File: config.mk
export PLATFORM = ihp-sg13g2
export DESIGN_NAME = hazard_unit
export DESIGN_NICKNAME = d
export VERILOG_FILES = /design/src/rtl/hazard_unit.sv
export SDC_FILE = /design/constraint.sdc
export NUM_CORES = 1
export LEC_CHECK = 0
export BUFFER_PORTS_ARGS = -buffer_cell sg13g2_buf_2
export CELL_PAD_IN_SITES_DETAIL_PLACEMENT = 1
export CELL_PAD_IN_SITES_GLOBAL_PLACEMENT = 2
export CORE_MARGIN = 35
export CORE_UTILIZATION = 37
export DETAILED_ROUTE_END_ITERATION = 8
export PLACE_DENSITY_LB_ADDON = 0.1
export SETUP_SLACK_MARGIN = 0.15
export SLEW_MARGIN = 10
export SYNTH_ARGS = -nofsm -noshare
export SYNTH_HDL_FRONTEND = slang
export SYNTH_SLANG_ARGS = --single-unit
export TNS_END_PERCENT = 10
File: constraint.sdc
create_clock -name clk -period 1.99 [get_ports clk]
set_clock_uncertainty 0.15 [all_clocks]
set_input_delay 0.398 -clock clk [delete_from_list [all_inputs] [get_ports clk]]
set_output_delay 0.398 -clock clk [all_outputs]
set_load 0.05 [all_outputs]
File: src/rtl/hazard_unit.sv
`default_nettype none
// ============================================================================
// Module      : hazard_unit
// Description : Scoreboard and hazard/forwarding unit for the in-order core.
//               Sits beside decode and keeps one entry per post-decode stage
//               (index 0 = exe, 1 = mem, ...) in a shift pipeline. From those
//               entries and the decode fields it derives, combinationally:
//                 - hazard_stall : hold fetch/decode and insert a bubble
//                 - fwd_rs1_sel  : 0 = regfile, k = forward from stage k-1
//                 - fwd_rs2_sel  : as above for source 2
//                 - stage_valid  : valid bit per tracked stage
//               and keeps a saturating count of stall cycles (stall_cnt).
//
// Ports       : clk, reset (sync, active-high)
//               dec_valid, dec_kill, cmiss_stall
//               dec_rs1_addr/oen, dec_rs2_addr/oen
//               dec_wb_addr, dec_rf_wen, dec_is_load, dec_is_csr
//               hazard_stall, fwd_rs1_sel, fwd_rs2_sel, stage_valid, stall_cnt
//
// Revision    : 1.0 - initial release
// ============================================================================
module hazard_unit #(
    parameter int STAGES        = 3,
    parameter int ADDR_W        = 5,
    parameter int LOAD_LAT      = 1,
    parameter int FWD_EN        = 1,
    parameter int CSR_SERIALIZE = 1,
    parameter int CNT_W         = 32,
    localparam int SELW         = $clog2(STAGES + 1)
) (
    input  logic              clk,
    input  logic              reset,
    input  logic              dec_valid,
    input  logic              dec_kill,
    input  logic              cmiss_stall,
    input  logic [ADDR_W-1:0] dec_rs1_addr,
    input  logic              dec_rs1_oen,
    input  logic [ADDR_W-1:0] dec_rs2_addr,
    input  logic              dec_rs2_oen,
    input  logic [ADDR_W-1:0] dec_wb_addr,
    input  logic              dec_rf_wen,
    input  logic              dec_is_load,
    input  logic              dec_is_csr,
    output logic              hazard_stall,
    output logic [SELW-1:0]   fwd_rs1_sel,
    output logic [SELW-1:0]   fwd_rs2_sel,
    output logic [STAGES-1:0] stage_valid,
    output logic [CNT_W-1:0]  stall_cnt
);

    localparam int c_NSRC = 2;

    // ------------------------------------------------------------------------
    // Per-stage scoreboard entries
    // ------------------------------------------------------------------------
    logic [STAGES-1:0] r_valid;
    logic [ADDR_W-1:0] r_wb_addr [STAGES];
    logic [STAGES-1:0] r_rf_wen;
    logic [STAGES-1:0] r_is_load;
    logic [STAGES-1:0] r_is_csr;
    logic [CNT_W-1:0]  r_stall_cnt;

    // ------------------------------------------------------------------------
    // Source operand views, indexed 0 = rs1, 1 = rs2
    // ------------------------------------------------------------------------
    logic [ADDR_W-1:0] w_src_addr [c_NSRC];
    logic [c_NSRC-1:0] w_src_oen;
    logic [c_NSRC-1:0] w_src_stall;
    logic [SELW-1:0]   w_src_sel  [c_NSRC];

    logic w_csr_stall;
    logic w_accept;

    assign w_src_addr[0] = dec_rs1_addr;
    assign w_src_addr[1] = dec_rs2_addr;
    assign w_src_oen[0]  = dec_rs1_oen;
    assign w_src_oen[1]  = dec_rs2_oen;

    // ------------------------------------------------------------------------
    // RAW detection and forwarding select, one copy per source operand
    // ------------------------------------------------------------------------
    for (genvar gs = 0; gs < c_NSRC; gs++) begin : g_src
        logic [STAGES-1:0] w_match;
        logic              w_hit;
        logic              w_early_load;
        logic [SELW-1:0]   w_idx;

        // x0 is hardwired to zero, so it can never be a real dependency.
        always_comb begin
            w_match = '0;
            for (int i = 0; i < STAGES; i++) begin
                w_match[i] = r_valid[i] & r_rf_wen[i]
                           & (r_wb_addr[i] == w_src_addr[gs])
                           & (w_src_addr[gs] != '0)
                           & w_src_oen[gs];
            end
        end

        // Walk from the oldest stage down so the youngest match (lowest
        // index) is the one left standing. w_early_load flags a load whose
        // data is not yet available for forwarding at that stage.
        always_comb begin
            w_hit        = 1'b0;
            w_early_load = 1'b0;
            w_idx        = '0;
            for (int i = STAGES - 1; i >= 0; i--) begin
                if (w_match[i]) begin
                    w_hit        = 1'b1;
                    w_early_load = r_is_load[i] && (i < LOAD_LAT);
                    w_idx        = SELW'(i);
                end
            end
        end

        if (FWD_EN != 0) begin : g_fwd
            assign w_src_stall[gs] = w_hit & w_early_load;
            assign w_src_sel[gs]   = (w_hit & ~w_early_load) ? (w_idx + SELW'(1))
                                                             : '0;
        end else begin : g_nofwd
            // Without a bypass network every outstanding write must retire
            // before the consumer may read the regfile.
            assign w_src_stall[gs] = |w_match;
            assign w_src_sel[gs]   = '0;
        end
    end

    // ------------------------------------------------------------------------
    // CSR serialisation: nothing issues behind an in-flight CSR op
    // ------------------------------------------------------------------------
    if (CSR_SERIALIZE != 0) begin : g_csr
        assign w_csr_stall = |(r_valid & r_is_csr);
    end else begin : g_nocsr
        assign w_csr_stall = 1'b0;
    end

    // A killed instruction is discarded anyway, so it must never hold decode.
    assign hazard_stall = (|w_src_stall | w_csr_stall) & dec_valid & ~dec_kill;
    assign w_accept     = dec_valid & ~dec_kill & ~hazard_stall;

    assign fwd_rs1_sel = w_src_sel[0];
    assign fwd_rs2_sel = w_src_sel[1];
    assign stage_valid = r_valid;
    assign stall_cnt   = r_stall_cnt;

    // ------------------------------------------------------------------------
    // Shift pipeline and stall counter; everything freezes on cmiss_stall
    // ------------------------------------------------------------------------
    always_ff @(posedge clk) begin
        if (reset) begin
            r_valid     <= '0;
            r_rf_wen    <= '0;
            r_is_load   <= '0;
            r_is_csr    <= '0;
            r_stall_cnt <= '0;
            for (int i = 0; i < STAGES; i++) begin
                r_wb_addr[i] <= '0;
            end
        end else if (!cmiss_stall) begin
            for (int i = 1; i < STAGES; i++) begin
                r_valid[i]   <= r_valid[i-1];
                r_wb_addr[i] <= r_wb_addr[i-1];
                r_rf_wen[i]  <= r_rf_wen[i-1];
                r_is_load[i] <= r_is_load[i-1];
                r_is_csr[i]  <= r_is_csr[i-1];
            end
            // A rejected or absent instruction enters as an all-zero bubble.
            r_valid[0]   <= w_accept;
            r_wb_addr[0] <= w_accept ? dec_wb_addr : '0;
            r_rf_wen[0]  <= w_accept & dec_rf_wen;
            r_is_load[0] <= w_accept & dec_is_load;
            r_is_csr[0]  <= w_accept & dec_is_csr;

            if (hazard_stall && (r_stall_cnt != '1)) begin
                r_stall_cnt <= r_stall_cnt + CNT_W'(1);
            end
        end
    end

endmodule
`default_nettype wire

==> results of run 1 <==
final timing paths:
check / from / end / slack [ps]
worst max-delay path: r_wb_addr[0][11]$_SDFFCE_PN0P_ / fwd_rs1_sel[0] / 50
worst min-delay path: dec_rf_wen / r_rf_wen[0]$_SDFFE_PP0N_ / 90
worst max register to register: r_wb_addr[0][4]$_SDFFCE_PN0P_ / stall_cnt[17]$_SDFFE_PP0P_ / 280
worst min register to register: r_is_csr[2]$_SDFFE_PP0N_ / r_is_csr[2]$_SDFFE_PP0N_ / 150
power groups by stage:
stage	Clock, mW	Combinational (mW)	Sequential (mW)
after global routing	1.05	0.136	1.57
after floorplan	0	0.0663	1.58
after global placement	0	0.110	1.58
after detailed placement	0	0.113	1.58
final	0.970	0.122	1.57
after CTS	0.997	0.119	1.57
final cells by class:
type	instances	area [µm²]	share of cell area, %
repair buffers	110	1002	12.59
tie cells	57	413.7	5.200
multi-input cells	296	3193	40.14
inverters	19	103.4	1.300
clock buffers	17	391.9	4.926
flip-flops and latches	57	2814	35.37
clock inverters	7	38.10	0.4789
layer usage:
layer	global-route usage (%)	wire length, µm	vias up
Metal1	-	-	1684
Metal2	12.74	8463	1402
Metal4	0	59	0
Metal3	8.526	6636	10
Metal5	0	0	-
worst max-delay path: cells and delay by family, from the launching register on:
kind	cells	cell delay, ps
DFF	1	210
xor gates and xnor gates	1	120
muxes	1	130
buffers and inverters	1	120
and+or+nand+nor	4	480
timing repair:
action | 4_1_cts | 5_1_grt
gates resized for setup | 29 | 6
pin swaps | 19 | 8
setup endpoints to repair | 5 | 11
hold buffers | 0 | 0
setup buffers | 6 | 2
synth_stat cells (all sizes together):
cell	count	share of area, %
a21o	2	0.41
a21oi	37	5.4
a221oi	3	0.70
a22oi	2	0.35
and2	9	1.3
and3	1	0.20
and4	5	1.2
buf	19	4.2
dfrbpq	57	45
inv	19	1.7
mux2	15	4.4
nand2	41	4.8
nand2b	20	2.9
nand3	15	2.2
nand3b	5	1.0
nand4	12	2.1
nor2	18	2.2
nor2b	15	2.2
nor3	11	1.6
nor4	12	2.3
o21ai	24	3.5
or2	4	0.58
or3	16	3.3
tiehi	1	0.12
xnor2	5	1.2
xor2	24	5.6
stage by stage:
step	util, %	cell area, µm²	hold WS, ps
finish	49.21	7956	93.51
global route	49.21	7956	73.46
CTS	48.87	7900	75.72
detailed placement	44.90	7259	143.7
global placement	44.90	7259	138.7
floorplan	-	6644	122.9
kinds of logic (layout without fill, tap and decap cells):
| group | Yosys count | in the layout | share of synthesized area (%) |
|---|---|---|---|
| other cells | 1 | 57 | 0.1165 |
| flops | 57 | 57 | 44.82 |
| buf+inv | 38 | 153 | 5.882 |
| simple gates | 184 | 184 | 27.72 |
| mux | 15 | 15 | 4.368 |
| compound gates | 68 | 68 | 10.34 |
| xor+xnor | 29 | 29 | 6.756 |
state kept, by name, indices dropped and copies added, names as in the netlist:
name,cells
stage_valid,3
r_is_csr,3
stall_cnt,32
r_rf_wen,3
r_is_load,1
r_wb_addr,15
placed cells by master (no fill, tap or decap), types with 20 or more instances in the layout:
cell type   n
a21oi_1    36
xor2_1     24
o21ai_1    24
nand2b_1   20
buf_8      20
tiehi      57
nand2_1    41
dfrbpq_1   45
buf_1      36
inv_1      26
buf_2      68
==> flow_metrics.py, run 1 <==
metrics = {
    "status": {
        "outcome": "finished with violations",
        "violations": "max-fanout violations",
    },
    "worst_setup_path": {
        "ff2ff_path_depth": 9,
        "critPathMaxFanout": 3,
        "end_kind": "primary output",
        "cp.arrival_ps": 1400,
        "path_class": "reg2out",
        "crit_chain": "xor2_1 > nor4_2 > nand4_1 > nand2b_1 > mux2_1 > nor3_2 > buf_8",
        "worstSetupStartpointType": "flop",
        "slowest_stage": "dfrbpq_2",
        "critPathRequiredTime_ps": 1440,
        "slowest_delay_ps": 210,
    },
    "power_and_ir_drop": {
        "ir_drop_uv": 2836,
        "p_per_area_mw_per_mm2": 334.3,
        "switching_share_pct": 16.35,
        "p_sw_mw": 0.4350,
        "p_comb_share_pct": 4.6,
        "p_clk_share_pct": 36.5,
        "internal_power_mw": 2.224,
        "power_mw": 2.660,
        "p_seq_share_pct": 58.9,
        "p_leak_nw": 492.3,
    },
    "sta": {
        "setup_slack_ps": 46.57,
        "fanout_violations": 1,
        "rsz0062_at_grt": "true",
        "drv_slew": 0,
        "setup_viol": 0,
        "totalNegativeSetupSlack_ps": 0,
        "period_share_pct": 97.66,
        "finalHoldViolCount": 0,
        "slew_headroom_pct": 91.34,
        "worst_slew_pin_slew_ps": 217.2,
        "fin_crit_ps": 1943,
        "max_freq_ghz": 0.5146,
    },
    "hold_path": {
        "hold_class": "in2reg",
        "hold_depth": 3,
    },
    "cells_and_area": {
        "drive_gt1_share_pct": 21.14,
        "finalNetCount": 583,
        "antennaDiodeCount": 0,
        "syn_to_final_growth_pct": 27.69,
        "finalNonFillerCells": 563,
        "nFillCells": 1163,
    },
    "synth": {
        "ys_seq_area_share_pct": 44.82,
        "syn_inst": 392,
        "syn_area_mm2": 0.006231,
        "ys_ff_latch": 57,
        "yosysWarnings": 1,
        "avgSynthCellArea_um2": 15.89,
        "ys_types": 32,
    },
    "clocking": {
        "cts_buffers": 17,
        "clk_pin_slew_worst_paths_ps": 30,
        "clock-sinks": 57,
        "htree_levels": 4,
        "root_buffer": "buf_4",
        "clock_latency_ps": 330,
        "clk_path_buf_depth": 2,
        "cts_tree": "built",
    },
    "global_route": {
        "grt_antenna_before_repair": 0,
        "grt_pass1_wl_mm": 23.30,
        "gr-total-overflow": 0,
        "grt_pass1_vias": 3393,
        "grt_max_degree": 17,
        "grtUsageTotal_pct": 5.209,
    },
    "floorplanning": {
        "n_tap_cell": 0,
        "core-area_mm2": 0.01617,
        "initial_core_util_pct": 38.54,
        "num_io_pins": 65,
        "die_area_mm2": 0.03991,
        "placementRows": 33,
        "die_y_um": 199.8,
        "dieWidth_um": 199.8,
    },
    "placement": {
        "dp_cells": 531,
        "place.gp.congestion": 0.5054,
        "dp_slack_ps": -47.79,
        "dp_hpwl_mm": 12.12,
        "numPortBuffers": 64,
    },
    "detailed_routing": {
        "firstDrtPassIters": 4,
        "drt_iter0_drc": 120,
        "wl_mm": 15.16,
        "via_count": 3096,
        "wire_per_inst_um": 26.92,
        "antenna_left": 0,
        "via_per_inst": 5.499,
        "drc_errors": 0,
    },
    "flow_run": {
        "cap_viol_max_count": 0,
    },
}
No activity file was read; power rests on OpenSTA's default activity.
==> run 2, diff against run 1 <==
--- a/config.mk
+++ b/config.mk
@@ -6,9 +6,10 @@
 export NUM_CORES = 1
 export LEC_CHECK = 0
+export ABC_AREA = 1
 export BUFFER_PORTS_ARGS = -buffer_cell sg13g2_buf_2
 export CELL_PAD_IN_SITES_DETAIL_PLACEMENT = 1
 export CELL_PAD_IN_SITES_GLOBAL_PLACEMENT = 2
 export CORE_MARGIN = 35
-export CORE_UTILIZATION = 37
+export CORE_UTILIZATION = 35
 export DETAILED_ROUTE_END_ITERATION = 8
 export PLACE_DENSITY_LB_ADDON = 0.1
--- a/constraint.sdc
+++ b/constraint.sdc
@@ -3,3 +3,3 @@
 set_input_delay 0.398 -clock clk [delete_from_list [all_inputs] [get_ports clk]]
 set_output_delay 0.398 -clock clk [all_outputs]
-set_load 0.05 [all_outputs]
+set_load 0.01 [all_outputs]
==> flow_metrics.py, run 2 <==
metrics = {
    "status": {
        "outcome": "finished with violations",
        "violations": "max-fanout violations",
    },
    "cells_and_area": {
        "antennaDiodeCount": 0,
        "syn_to_final_growth_pct": 32.73,
        "multi_input_area_mm2": 0.002805,
        "finalNetCount": 642,
        "layout_commonest_cell": "nand2_1",
        "drive_gt1_share_pct": 23.79,
        "register_area_mm2": 0.002807,
        "largest_reg_flops": 32,
        "nFillCells": 1196,
        "most-common-layout-cells": "nand2_1 (77), buf_2 (73), inv_1 (64)",
        "fin_util_pct": 48.93,
    },
    "global_route": {
        "use_metal4_pct": 0,
        "grt_use_metal2_pct": 11.94,
        "grt_pass1_wl_mm": 22.80,
        "grt_max_degree": 17,
        "grt_antenna_before_repair": 0,
        "use_metal3_pct": 8.642,
        "grtUsageTotal_pct": 5.065,
        "gr-total-overflow": 0,
        "grt_pass1_vias": 3437,
        "grt.busiest_layer": "Metal2",
    },
    "worst_setup_path": {
        "crit_chain": "xnor2_1 > nand3_1 > nor3_2 > nand2_2 > buf_1 > buf_1 > buf_1 > o21ai_1 > buf_2",
        "end_kind": "primary output",
        "slowest_delay_ps": 210,
        "critPathRequiredTime_ps": 1440,
        "critPathMaxFanout": 3,
        "worstSetupStartpointType": "flop",
        "cpLargestDelayFamily": "simple AND/OR/NAND/NOR gates",
        "path_class": "reg2out",
        "cp_num_buf_inv": 4,
        "cp.arrival_ps": 1420,
        "crit_path_frequent_cell": "buf_1",
        "slowest_stage": "dfrbpq_2",
    },
    "synth": {
        "ys_types": 28,
        "syn_inst": 425,
        "syn_area_mm2": 0.006004,
        "ys_dominant_reg_cell": "dfrbpq_1",
        "yosysWarnings": 1,
        "avgSynthCellArea_um2": 14.13,
        "ys_ff_latch": 57,
        "synth_top_area_share_pct": 46.51,
        "synth_area_leaders": "dfrbpq_1 (47%), nand2_1 (10%), o21ai_1 (6.3%)",
        "ys_top_cells_by_count": "nand2_1 (85), inv_1 (62), dfrbpq_1 (57)",
        "synth_top_area_cell": "dfrbpq_1",
        "ys_seq_area_share_pct": 46.51,
        "synth.most_common_cell": "nand2_1",
    },
    "hold_path": {
        "hold_class": "in2reg",
    },
    "sta": {
        "period_share_pct": 98.73,
        "fin_crit_ps": 1965,
        "setup_viol": 0,
        "slew_headroom_pct": 86.64,
        "rsz0062_at_grt": "true",
        "max_freq_ghz": 0.5090,
        "fanout_violations": 1,
        "worst_slew_pin_slew_ps": 335.0,
        "drv_slew": 0,
        "setup_slack_ps": 25.25,
        "finalHoldViolCount": 0,
    },
    "floorplanning": {
        "core-area_mm2": 0.01629,
        "num_io_pins": 65,
        "die_area_mm2": 0.04039,
        "n_tap_cell": 0,
        "die_y_um": 201.0,
        "dieWidth_um": 201.0,
        "initial_core_util_pct": 36.86,
        "placementRows": 33,
    },
    "detailed_routing": {
        "via_per_inst": 5.048,
        "antenna_left": 0,
        "wl_mm": 15.09,
        "wire_per_inst_um": 24.25,
        "drc_errors": 0,
        "firstDrtPassIters": 4,
        "via_count": 3140,
        "drt_iter0_drc": 82,
    },
    "power_and_ir_drop": {
        "p_sw_mw": 0.4336,
        "p_leak_nw": 494.8,
        "switching_share_pct": 16.37,
        "p_clk_share_pct": 37.0,
        "p_comb_share_pct": 3.9,
        "internal_power_mw": 2.214,
        "power_mw": 2.648,
        "ir_drop_uv": 5988,
        "p_seq_share_pct": 59.1,
        "p_per_area_mw_per_mm2": 332.3,
    },
    "clocking": {
        "htree_levels": 4,
        "cts_buffers": 17,
        "root_buffer": "buf_4",
        "clock-sinks": 57,
        "cts_tree": "built",
        "clock_latency_ps": 330,
        "clk_pin_slew_worst_paths_ps": 30,
        "clk_path_buf_depth": 2,
    },
    "flow_run": {
        "cap_viol_max_count": 0,
    },
    "placement": {
        "dp_slack_ps": -113.2,
        "place.gp.congestion": 0.5137,
        "numPortBuffers": 64,
        "dp_hpwl_mm": 12.16,
    },
}
## run 2: what timing repair did
item / in CTS / in global routing
hold buffers: 0 / 0
resized for setup: 14 / 34
setup endpoints to repair: 33 / 37
setup buffers: 6 / 11
pin swaps: 5 / 26
## run 2: kinds of logic (layout without fill, tap and decap cells)
kind of cell | Yosys count | count (layout) | synth area share (%)
flops | 57 | 57 | 46.51
simple gates | 188 | 188 | 25.78
compound gates | 79 | 79 | 13.45
xor+xnor | 24 | 24 | 5.802
buf+inv | 76 | 217 | 8.341
other cells | 1 | 57 | 0.1209
## run 2: layout make-up
class                      count  area share, %
clock buffer                  17          4.918
clock inverter                 7         0.4781
inverter                      63          4.577
multi-input combinational    291          35.20
sequential                    57          35.22
tie                           57          5.191
timing repair buffer         130          14.41
## run 2: per-layer routing
metal / routed length (µm) / up-vias / part of all wire, %
Metal5: 5 / - / 0.033
Metal4: 141 / 2 / 0.93
Metal3: 6854 / 22 / 45
Metal2: 8084 / 1363 / 54
Metal1: - / 1753 / -
## run 2: worst paths after layout
check | startpoint | to | slack [ps] | cells past startpoint
worst min-delay path | dec_wb_addr[2] | r_wb_addr[0][2]$_SDFFCE_PN0P_ | 90 | 3
worst min register to register | stall_cnt[17]$_SDFFE_PP0P_ | stall_cnt[17]$_SDFFE_PP0P_ | 150 | 2
worst max-delay path | r_wb_addr[0][1]$_SDFFCE_PN0P_ | fwd_rs1_sel[0] | 30 | 9
worst max register to register | stall_cnt[1]$_SDFFE_PP0P_ | stall_cnt[28]$_SDFFE_PP0P_ | 60 | 15
## run 2: power by group through the flow
| stage | logic, mW | clock network, mW | registers [mW] |
|---|---|---|---|
| global placement | 0.0972 | 0 | 1.58 |
| finish | 0.103 | 0.979 | 1.57 |
| detailed placement | 0.0990 | 0 | 1.58 |
| floorplan | 0.0543 | 0 | 1.58 |
| CTS | 0.101 | 1.01 | 1.56 |
| global route | 0.118 | 1.07 | 1.57 |
## run 2: worst min-delay path, stage by stage
cell and delay (ps):
buf_2 60, nand2b_1 40, o21ai_1 40
## run 2: through the flow
stage | cells | hold slack, ps | TNS (ps) | instance area (µm²)
floorplan | 481 | 117.9 | 0 | 6410
global placement | 581 | 127.5 | -448.7 | 7236
detailed placement | 581 | 136.1 | -1133 | 7236
CTS | 611 | 70.67 | 0 | 7766
global route | 622 | 47.62 | -1312 | 7969
finish | 622 | 87.79 | 0 | 7969
